**src/rtl/xrv_mul_if.sv**
```systemverilog
// Operand/result bundle for the iterative multiplier.
// The master drives the operands and controls; the slave returns the product word and status.
interface xrv_mul_if;
  logic [31:0] multiplicand;
  logic [31:0] multiplier;
  logic [1:0]  op;
  logic        valid;
  logic        kill;
  logic [31:0] result;
  logic        result_valid;
  logic        busy;

  modport master (
    output multiplicand, multiplier, op, valid, kill,
    input  result, result_valid, busy
  );

  modport slave (
    input  multiplicand, multiplier, op, valid, kill,
    output result, result_valid, busy
  );
endinterface

```
**src/rtl/xrv_mul.sv**
```systemverilog
// Radix-2 shift-add multiplier for the RV32M MUL/MULH/MULHSU/MULHU ops.
// Multiplies operand magnitudes over 32 cycles, then applies the sign and selects a word.
module xrv_mul (
  input logic      clk,
  input logic      rst,
  xrv_mul_if.slave bus
);

  typedef enum logic [1:0] {IDLE, CALC, DONE} state_t;

  state_t      state;
  logic [4:0]  cnt;
  logic [31:0] mcand_mag;
  logic [31:0] mplier;
  logic [63:0] acc;
  logic        sign;
  logic [1:0]  op_q;

  logic        rs1_signed;
  logic        rs2_signed;
  logic        neg1;
  logic        neg2;
  logic [31:0] mag1;
  logic [31:0] mag2;
  logic [32:0] sum;
  logic [63:0] prod;

  // MULH treats both operands as signed, MULHSU only rs1; MUL and MULHU treat both as unsigned.
  always_comb begin
    rs1_signed = (bus.op == 2'b01) || (bus.op == 2'b10);
    rs2_signed = (bus.op == 2'b01);
    neg1       = rs1_signed && bus.multiplicand[31];
    neg2       = rs2_signed && bus.multiplier[31];
    mag1       = neg1 ? (~bus.multiplicand + 32'd1) : bus.multiplicand;
    mag2       = neg2 ? (~bus.multiplier + 32'd1) : bus.multiplier;
    sum        = {1'b0, acc[63:32]} + {1'b0, (mplier[0] ? mcand_mag : 32'd0)};
    prod       = sign ? (~acc + 64'd1) : acc;
  end

  // sum[32] is the carry bit that shifts into the accumulator MSB on each step.
  always_ff @(posedge clk) begin
    if (rst) begin
      state            <= IDLE;
      cnt              <= 5'd0;
      bus.result       <= 32'd0;
      bus.result_valid <= 1'b0;
      bus.busy         <= 1'b0;
    end else if (bus.kill) begin
      state            <= IDLE;
      bus.result_valid <= 1'b0;
      bus.busy         <= 1'b0;
    end else if (bus.valid) begin
      mcand_mag        <= mag1;
      mplier           <= mag2;
      sign             <= neg1 ^ neg2;
      op_q             <= bus.op;
      acc              <= 64'd0;
      cnt              <= 5'd0;
      state            <= CALC;
      bus.busy         <= 1'b1;
      bus.result_valid <= 1'b0;
    end else begin
      bus.result_valid <= 1'b0;
      case (state)
        IDLE: begin
          state <= IDLE;
        end
        CALC: begin
          acc    <= {sum, acc[31:1]};
          mplier <= {1'b0, mplier[31:1]};
          cnt    <= cnt + 5'd1;
          if (cnt == 5'd31) begin
            state <= DONE;
          end
        end
        DONE: begin
          bus.result       <= (op_q == 2'b00) ? prod[31:0] : prod[63:32];
          bus.result_valid <= 1'b1;
          bus.busy         <= 1'b0;
          state            <= IDLE;
        end
        default: begin
          state <= IDLE;
        end
      endcase
    end
  end

endmodule

```
**src/flat_wrapper.sv**
```systemverilog
// flat-port wrapper written by rule: the top's interface ports become plain ports
module xrv_mul_flat 
  (clk, rst, bus_multiplicand, bus_multiplier, bus_op, bus_valid, bus_kill, bus_result, bus_result_valid, bus_busy);
  xrv_mul_if bus_i ();
  input logic clk;
  input logic rst;
  input wire logic [$bits(bus_i.multiplicand)-1:0] bus_multiplicand;
  input wire logic [$bits(bus_i.multiplier)-1:0] bus_multiplier;
  input wire logic [$bits(bus_i.op)-1:0] bus_op;
  input wire logic [$bits(bus_i.valid)-1:0] bus_valid;
  input wire logic [$bits(bus_i.kill)-1:0] bus_kill;
  output wire logic [$bits(bus_i.result)-1:0] bus_result;
  output wire logic [$bits(bus_i.result_valid)-1:0] bus_result_valid;
  output wire logic [$bits(bus_i.busy)-1:0] bus_busy;
  assign bus_i.multiplicand = bus_multiplicand;
  assign bus_i.multiplier = bus_multiplier;
  assign bus_i.op = bus_op;
  assign bus_i.valid = bus_valid;
  assign bus_i.kill = bus_kill;
  assign bus_result = bus_i.result;
  assign bus_result_valid = bus_i.result_valid;
  assign bus_busy = bus_i.busy;
  xrv_mul u_core (.clk(clk), .rst(rst), .bus(bus_i));
endmodule
```
**config.mk**
```make
export PLATFORM = asap7
export DESIGN_NAME = xrv_mul_flat
export DESIGN_NICKNAME = d
export VERILOG_FILES = /design/src/rtl/xrv_mul_if.sv /design/src/rtl/xrv_mul.sv /design/src/flat_wrapper.sv
export SDC_FILE = /design/constraint.sdc
export NUM_CORES = 1
export LEC_CHECK = 0
export ABC_AREA = 1
export BUFFER_PORTS_ARGS = -buffer_cell BUFx2_ASAP7_75t_R
export CORE_MARGIN = 2
export CORE_UTILIZATION = 50
export CORNER = BC
export DETAILED_ROUTE_END_ITERATION = 10
export PLACE_DENSITY = 0.7
export REMOVE_ABC_BUFFERS = 1
export SLEW_MARGIN = 20
export SYNTH_ARGS = -nofsm -noshare
export SYNTH_HDL_FRONTEND = slang
export SYNTH_SLANG_ARGS = --single-unit
export TNS_END_PERCENT = 100
```
**constraint.sdc**
```tcl
# times in ps, capacitances in fF
create_clock -name clk -period 700 [get_ports clk]
set_input_delay 140 -clock clk [delete_from_list [all_inputs] [get_ports clk]]
set_output_delay 140 -clock clk [all_outputs]
set_load 2 [all_outputs]
```
==> results of run 1 <==
synthesized netlist by cell type:
library cell	instances
NAND2x2	9
BUFx2	79
OA21x2	67
AO21x1	160
AND2x2	60
AND4x1	17
DFFHQNx1	172
AND3x1	50
OR3x1	4
AND5x1	2
OA211x2	3
AO32x1	7
AOI21x1	168
NAND2x1	236
OR3x2	2
NOR3x1	18
OAI22x1	23
BUFx12f	2
AO22x1	35
FAx1	1
XNOR2x2	5
OR2x2	10
NOR2x2	22
INVx2	6
OAI21x1	153
OR5x1	2
BUFx4	1
INVx1	265
BUFx6f	1
NAND3x1	39
NOR2x1	222
OR4x1	11
AOI22x1	3
XOR2x2	86
flip-flops by register name (all words and copies together), names as in the netlist:
name	cells
u_core.cnt	5
u_core.mplier	32
u_core.state	2
u_core.op_q	2
u_core.bus.busy	1
u_core.mcand_mag	32
u_core.acc	64
u_core.sign	1
u_core.bus.result	32
u_core.bus.result_valid	1
critical path: stages:
cell	delay [ps]
BUFx2	44
INVx1	26
BUFx3	49
AND3x1	65
BUFx3	51
AO22x1	34
routing by layer:
layer | vias to the layer above | routed length (µm)
M1 | 6456 | -
M2 | 8703 | 1971
M3 | 793 | 2392
M4 | 87 | 459
M5 | 0 | 108
M6 | 0 | 0
M7 | - | 0
final timing paths:
path / start / endpoint / slack [ps]
setup reg to reg: u_core.mplier[0] / u_core.acc[59] / 327
setup / recovery: bus_valid / u_core.acc[24] / 294
hold / removal: u_core.mplier[19] / u_core.mplier[19] / 36
hold reg to reg: u_core.mplier[19] / u_core.mplier[19] / 36
area by class of cell:
| class | instances | area [µm²] |
|---|---|---|
| Clock buffer | 24 | 5.293 |
| Clock inverter | 8 | 1.560 |
| Fill cell | 2356 | 194.8 |
| Inverter | 271 | 11.96 |
| Multi-Input combinational cell | 1415 | 150.7 |
| Sequential cell | 172 | 50.17 |
| Tap cell | 152 | 4.432 |
| Timing Repair Buffer | 114 | 8.792 |
kinds of logic (layout without fill, tap and decap cells):
| family | after synthesis | count (layout) | synth area share (%) |
|---|---|---|---|
| XOR/XNOR | 91 | 91 | 6.653 |
| AO/OA/AOI/OAI | 619 | 619 | 30.92 |
| AND/OR/NAND/NOR | 704 | 704 | 31.05 |
| buffers and inverters | 354 | 417 | 8.421 |
| flip-flops | 172 | 172 | 22.86 |
| adder cells (fa/ha/maj) | 1 | 1 | 0.09305 |
power groups by stage:
stage          logic, µW  clock network (µW)  registers [µW]
2_1_floorplan        375                   0             485
3_3_place_gp         432                   0             487
3_5_place_dp         436                   0             488
4_1_cts              437                 393             476
5_1_grt              458                 405             478
6_report             439                 390             476
per-stage QoR:
| stage | util, % | hold WS [ps] |
|---|---|---|
| after floorplan | - | 34.18 |
| after detailed placement | 52.75 | 35.24 |
| after CTS | 54.36 | 35.73 |
| after global routing | 54.46 | 36.59 |
| final | 54.46 | 35.50 |
| after global placement | 52.75 | 35.05 |
==> results.toml, run 1 <==
[run_status]
status = "complete, no violations"

[logic_synthesis]
synthTopCellsByArea = "DFFHQNx1, NAND2x1, AOI21x1"
synthCells = 1941
ys_seq_area_share_pct = 22.86
ys_types = 34
ys_ff_latch = 172
syn_area_um2 = 219.4
synth_top_cell_by_area = "DFFHQNx1"
post_synth.cell_area_avg_um2 = 0.1130
synth_top_area_share_pct = 22.86
ys_warn_count = 1

[final_layout]
nets = 2062
antenna_cells = 0
final_layout_size_suffix_gt1_share_pct = 20.86
design_area_um2 = 232.9
area_delta_synth_final_pct = 6.188
layout_common_cells = "INVx1, NAND2x1, NOR2x1, DFFHQNx1, AOI21x1"
layout_commonest_cell = "INVx1"
final_cells = 2156

[sta]
rsz0062_at_grt = "false"
worstMarginPinSlew_ps = 217.4
final-max-slew-violation-count = 0
finalSetupTns_ps = 0
fin_crit_sh_pct = 58.04
setup_violations = 0
finClkSkew_ps = 4.938
hold_violations = 0
fmax_mhz = 2461
layout_min_cycle_time_ps = 406.3
timing.final.ws_setup_ps = 293.7
slew_headroom_pct = 32.07

[power_and_ir_drop]
p_switching_uw = 470.8
p_int_uw = 834.4
power.sequential.fraction_pct = 36.5
vdd_ir_drop_max_mv = 1.898
comb_power_share_pct = 33.6
power_per_cell_area_nw_per_um2 = 5604
p_sw_share_pct = 36.07
p_total_uw = 1305
power_frac_clock_pct = 29.9
p_leak_uw = 0.1513

[critical_path]
critical_path_class = "input pin to flip-flop"
critPathMaxFanout = 48
crit_path_end_kind = "flip-flop"
worstPathArrival_ps = 459
r2r_cells = 11
worst_setup_path_start_kind = "input pin"
cp.required_ps = 753

[grt]
grt_max_degree = 62
grt_pass1_vias = 14740
busiest_layer = "M2"
m2_usage_pct = 22.67
grt_remaining_overflow = 0
grt_pass1_wl_um = 7696
grt_util_m4_pct = 2.387
grt_usage_pct = 9.571
use_m3_pct = 19.35

[detailed_routing]
wl_per_cell_um = 2.288
drc = 0
viasPerCell = 7.439
initialDrtViolationCount = 287
vias = 16040
first_pass_iters = 4
drtAntennaViolNets = 0
finalWirelength_um = 4932

[clock_network]
postCtsSetupBuffers = 0
cts_num_sinks = 172
cts_buffers = 17
htree_levels = 4
clk_latency_ps = 67
cts_hold_buf = 0
clkTransAtPathRegs_ps = 17
clockRootBuffer = "BUFx4"
clk_path_buf_depth = 2
cts_tree = "done"
cts.repair.resized = 0

[floorplanning]
initial_core_util_pct = 51.29
die_x_um = 24.95
die_y_um = 24.95
die_area_um2 = 622.3
rows = 76
pin_count = 104
core_region_area_um2 = 427.7

[placed_design]
place_inst = 2122
dp_slack_ps = 238.1
dpl.hpwl_um = 4037
place_area_um2 = 225.6
port_buffers = 103
place_congestion = 0.6011

[job]
max_cap_viol_count = 0

[worst_hold_path]
hp-class = "flip-flop to flip-flop"
hold_depth = 1
Power figures use the tool's default switching activity.
==> inputs of run 2 (changes only) <==
==> constraint.sdc (replaced) <==
# times in ps, capacitances in fF
create_clock -name clk -period 420 [get_ports clk]
set_input_delay 84 -clock clk [delete_from_list [all_inputs] [get_ports clk]]
set_output_delay 84 -clock clk [all_outputs]
set_load 2 [all_outputs]
==> results.toml, run 2 (synthesis gave the netlist of run 1 again) <==
[run_status]
status = "complete, no violations"

[sta]
layout_min_cycle_time_ps = 320.7
rsz0062_at_grt = "false"
slew_headroom_pct = 42.29
worstMarginPinSlew_ps = 184.7
final-max-slew-violation-count = 0
hold_violations = 0
finalSetupTns_ps = 0
setup_violations = 0
hold_ws_ps = 31.46
fmax_mhz = 3118
finClkSkew_ps = 8.703
fin_crit_sh_pct = 76.35

[critical_path]
r2r_end = "u_core.acc[56]"
critical_path_class = "flip-flop to flip-flop"
r2r_cells = 12
crit_path_end_kind = "flip-flop"
cp-startpoint = "u_core.mplier[0]"
worstPathArrival_ps = 375
critPathMaxFanout = 27
worst_setup_path_start_kind = "flip-flop"
cp.required_ps = 474
r2r_start = "u_core.mplier[0]"
rrSetupSlack_ps = 99

[clock_network]
postCtsSetupBuffers = 0
cts_hold_buf = 0
clkTransAtPathRegs_ps = 17
htree_levels = 4
cts.repair.resized = 0
cts_num_sinks = 172
cts_buffers = 17
clk_latency_ps = 70
cts_tree = "done"
clk_path_buf_depth = 2
clockRootBuffer = "BUFx4"

[power_and_ir_drop]
p_total_uw = 2079
vdd_ir_drop_max_mv = 3.057
power_per_cell_area_nw_per_um2 = 8937
p_leak_uw = 0.1507

[floorplanning]
rows = 76
die_area_um2 = 622.3
pin_count = 104
core_region_area_um2 = 427.7
die_y_um = 24.95
die_x_um = 24.95
initial_core_util_pct = 51.29

[placed_design]
dpl.hpwl_um = 4072
place_area_um2 = 226.7
place_congestion = 0.6082
place_inst = 2131
port_buffers = 103

[final_layout]
largest_reg_flops = 64
design_area_um2 = 232.7
layout_common_cells = "INVx1, NAND2x1, NOR2x1, DFFHQNx1, AOI21x1"
antenna_cells = 0
area_delta_synth_final_pct = 6.069
layout_commonest_cell = "INVx1"
fillCellCount = 2353
largest_register = "u_core.acc"
final_layout_size_suffix_gt1_share_pct = 21.13
nets = 2069
final_cells = 2163

[grt]
grt_pass1_wl_um = 7764
grt_remaining_overflow = 0
grt_pass1_vias = 14980
grt_usage_pct = 9.661
grt_max_degree = 48

[detailed_routing]
viasPerCell = 7.442
vias = 16100
drc = 0
drtAntennaViolNets = 0
first_pass_iters = 4
finalWirelength_um = 4970
wl_per_cell_um = 2.298
initialDrtViolationCount = 264

[worst_hold_path]
hold_end = "u_core.mplier[31]"
hold_depth = 3
hp-class = "input pin to flip-flop"
hp-start = "bus_multiplier[31]"

[job]
max_cap_viol_count = 0
==> run 2: changes by cell type in the layout (fill, tap and decap cells not counted), sizes merged <==
cell and change:
INV +3, CKINVDC +1, BUF +3
==> run 2: how the worst max path moves through the flow <==
stage,endpoint,depth (start not counted)
6_report,u_core.acc[56],12
5_1_grt,u_core.acc[62],11
4_1_cts,u_core.acc[62],11
3_5_place_dp,u_core.acc[48],6
3_3_place_gp,u_core.acc[48],6
2_1_floorplan,u_core.acc[31],6
==> run 2: stage by stage <==
stage                     utilization (%)  setup WS [ps]
final                               54.40          99.32
after global routing                54.40          97.61
after CTS                           54.40          110.6
after detailed placement            52.99          107.2
after floorplan                         -         -179.0
after global placement              52.99          111.2
==> run 2: cell type report <==
cell class / instances / area [µm²] / area share, %
Clock inverter: 12 / 2.056 / 0.8836
Tap cell: 152 / 4.432 / 1.905
Clock buffer: 20 / 3.951 / 1.698
Multi-Input combinational cell: 1415 / 150.7 / 64.78
Sequential cell: 172 / 50.17 / 21.56
Timing Repair Buffer: 121 / 9.375 / 4.029
Inverter: 271 / 11.96 / 5.138
==> run 2: where the power goes <==
| part | leakage [µW] | switching [µW] | internal [µW] |
|---|---|---|---|
| combinational | 0.118 | 442 | 295 |
| clock | 0.00472 | 276 | 286 |
| sequential | 0.0277 | 69.4 | 711 |
| total | 0.151 | 787 | 1290 |
==> run 2: critical path, cell delays in order, from the launching register on <==
cell and delay, ps:
DFFHQNx2 74, BUFx6f 35, OR3x2 42, NAND2x1 17
NOR2x1 18, NAND2x1 18, NOR2x1 17, INVx2 8
NOR2x1 8, NAND2x1 11, NAND2x1 11, AND2x2 18
OAI21x1 8
==> run 2: per-layer routing <==
layer | part of all wire (%) | global-route usage (%) | up-vias | routed length (µm)
M7 | 0 | 0 | - | 0
M6 | 0 | 0 | 0 | 0
M5 | 2.0 | 1.791 | 0 | 101
M4 | 9.9 | 2.865 | 92 | 493
M3 | 49 | 19.78 | 816 | 2453
M2 | 39 | 22.36 | 8720 | 1922
M1 | - | - | 6470 | -
==> inputs of run 3 (changes only) <==
--- a/config.mk
+++ b/config.mk
@@ -11,7 +11,7 @@
 export CORE_UTILIZATION = 50
 export CORNER = BC
 export DETAILED_ROUTE_END_ITERATION = 10
-export PLACE_DENSITY = 0.7
+export PLACE_DENSITY = 0.72
 export REMOVE_ABC_BUFFERS = 1
 export SLEW_MARGIN = 20
 export SYNTH_ARGS = -nofsm -noshare
==> constraint.sdc (replaced) <==
# times in ps, capacitances in fF
create_clock -name clk -period 260 [get_ports clk]
set_input_delay 52 -clock clk [delete_from_list [all_inputs] [get_ports clk]]
set_output_delay 52 -clock clk [all_outputs]
set_load 2 [all_outputs]
==> results.toml, run 3 (synthesis gave the netlist of run 1 again) <==
[final_layout]
layout_commonest_cell = "INVx1"
largest_reg_flops = 64
final_layout_size_suffix_gt1_share_pct = 25.66
antenna_cells = 0
layout_common_cells = "INVx1, NAND2x1, NOR2x1, DFFHQNx1, AOI21x1"
final_cells = 2264
area_delta_synth_final_pct = 10.96
largest_register = "u_core.acc"
nets = 2170

[clock_network]
clkTransAtPathRegs_ps = 16
clockRootBuffer = "BUFx4"
clk_path_buf_depth = 2
clk_latency_ps = 73
cts_num_sinks = 172
htree_levels = 4
cts_buffers = 17
cts_tree = "done"

[floorplanning]
die_y_um = 24.95
die_area_um2 = 622.3
initial_core_util_pct = 51.29
pin_count = 104
die_x_um = 24.95
rows = 76
core_region_area_um2 = 427.7

[critical_path]
critical_path_class = "flip-flop to flip-flop"
cpPeakStageDelay_ps = 54
worstPathArrival_ps = 322
crit_chain = "BUFx6f, BUFx6f, NOR2x2, XOR2x2, NOR2x1, NAND2x1, NOR2x1, INVx1, NOR2x1, OAI21x1, NAND2x1, AND2x2, OAI21x1"
cp_top_family = "simple AND/OR/NAND/NOR gates"
worst_setup_path_start_kind = "flip-flop"
crit_buf_inv = 3
r2r_cells = 13
crit_path_end_kind = "flip-flop"
cp_common_cell = "NOR2x1"
cp_slowest_cell = "DFFHQNx2"
cp.required_ps = 314
rrSetupSlack_ps = -8
r2r_start = "u_core.mplier[0]"
critPathMaxFanout = 8
r2r_end = "u_core.acc[60]"

[run_status]
violations = "setup timing"
status = "finished, violations left"

[grt]
grt_usage_pct = 9.960
grt_pass1_vias = 15270
grt_max_degree = 57
grt_remaining_overflow = 0
grt_pass1_wl_um = 7982

[sta]
finClkSkew_ps = 12.35
hold_violations = 0
rsz0062_at_grt = "true"
worstMarginPinSlew_ps = 107.1
layout_min_cycle_time_ps = 267.9
hold_ws_ps = 3.831
fin_crit_sh_pct = 103.0
timing.final.ws_setup_ps = -7.892
slew_headroom_pct = 66.53
setup_violations = 10
final-max-slew-violation-count = 0
fmax_mhz = 3733

[placed_design]
dp_slack_ps = -3.592
dpl.hpwl_um = 4205
place_inst = 2194
port_buffers = 103
place_congestion = 0.6147

[detailed_routing]
initialDrtViolationCount = 248
first_pass_iters = 4
vias = 16500
finalWirelength_um = 5157
wl_per_cell_um = 2.278
drc = 0
drtAntennaViolNets = 0
viasPerCell = 7.287

[worst_hold_path]
hold_end = "u_core.mplier[26]"
hp-class = "input pin to flip-flop"
hold_depth = 4
hp-start = "bus_multiplier[26]"

[power_and_ir_drop]
p_leak_uw = 0.1636
power_per_cell_area_nw_per_um2 = 14250
vdd_ir_drop_max_mv = 5.703

[job]
max_cap_viol_count = 0
run 3: changes by cell type in the layout (fill, tap and decap cells not counted), moves of 8 or more:
cell,previous run,this run
NAND2x2,9,17
BUFx3,13,91
BUFx2,103,118
NOR2x1,222,214
NAND2x1,236,228
NOR2x2,22,30
run 3: worst max-delay path by stage:
stage                                start              to  slack (ps)  cells past startpoint
after floorplan                  bus_valid  u_core.acc[31]        -307                      6
after global placement    u_core.mplier[0]  u_core.acc[59]          -2                     10
after detailed placement  u_core.mplier[0]  u_core.acc[56]          -4                     12
after CTS                 u_core.mplier[0]  u_core.acc[60]          -1                     13
after global routing      u_core.mplier[0]  u_core.acc[56]         -11                     12
final                     u_core.mplier[0]  u_core.acc[60]          -8                     13
run 3: cell type report:
| class | instances | area, µm² |
|---|---|---|
| well taps | 152 | 4.432 |
| multi-input cells | 1415 | 151.7 |
| clock inverters | 12 | 2.070 |
| flip-flops and latches | 172 | 50.17 |
| fillers | 2320 | 184.3 |
| repair buffers | 222 | 19.11 |
| clock buffers | 20 | 3.995 |
| inverters | 271 | 11.96 |
run 3: power by group:
| part | leakage (µW) | switching (µW) | internal (µW) |
|---|---|---|---|
| sequential | 0.0277 | 99.6 | 1150 |
| combinational | 0.131 | 758 | 546 |
| clock | 0.00477 | 448 | 468 |
run 3: layer usage:
metal | track usage (%) | part of all wire (%) | routed length, µm
M5 | 1.931 | 2.0 | 104
M3 | 21.10 | 51 | 2606
M4 | 2.387 | 9.5 | 492
M6 | 0 | 0 | 0
M2 | 22.62 | 38 | 1953
M7 | 0 | 0 | 0
run 3: timing repair:
action,CTS,global route
endpoints found under the setup margin,6,22
gates resized for setup,7,9
setup buffers,13,11
cloned,1,0
endpoints found under the hold margin,3,11
hold buffers,3,11
pin swaps,18,33
run 3: worst reg2reg max path, delay by kind of cell (launching register included):
family,cells,stage delay (ps)
xor gates and xnor gates,1,32
AOI/OAI and AO/OA,2,22
DFF,1,54
buffers and inverters,3,48
and+or+nand+nor,7,97
run 3: stage by stage:
stage                     total power [µW]  setup TNS, ps  instance area, µm²  utilization, %
after global routing                  3562         -132.0               243.4           56.91
after global placement                2520         -1.791               233.1           54.50
final                                 3469         -35.43               243.4           56.91
after detailed placement              2531         -9.925               233.1           54.50
after floorplan                       2315         -31354               212.8               -
after CTS                             3464         -1.338               241.4           56.45
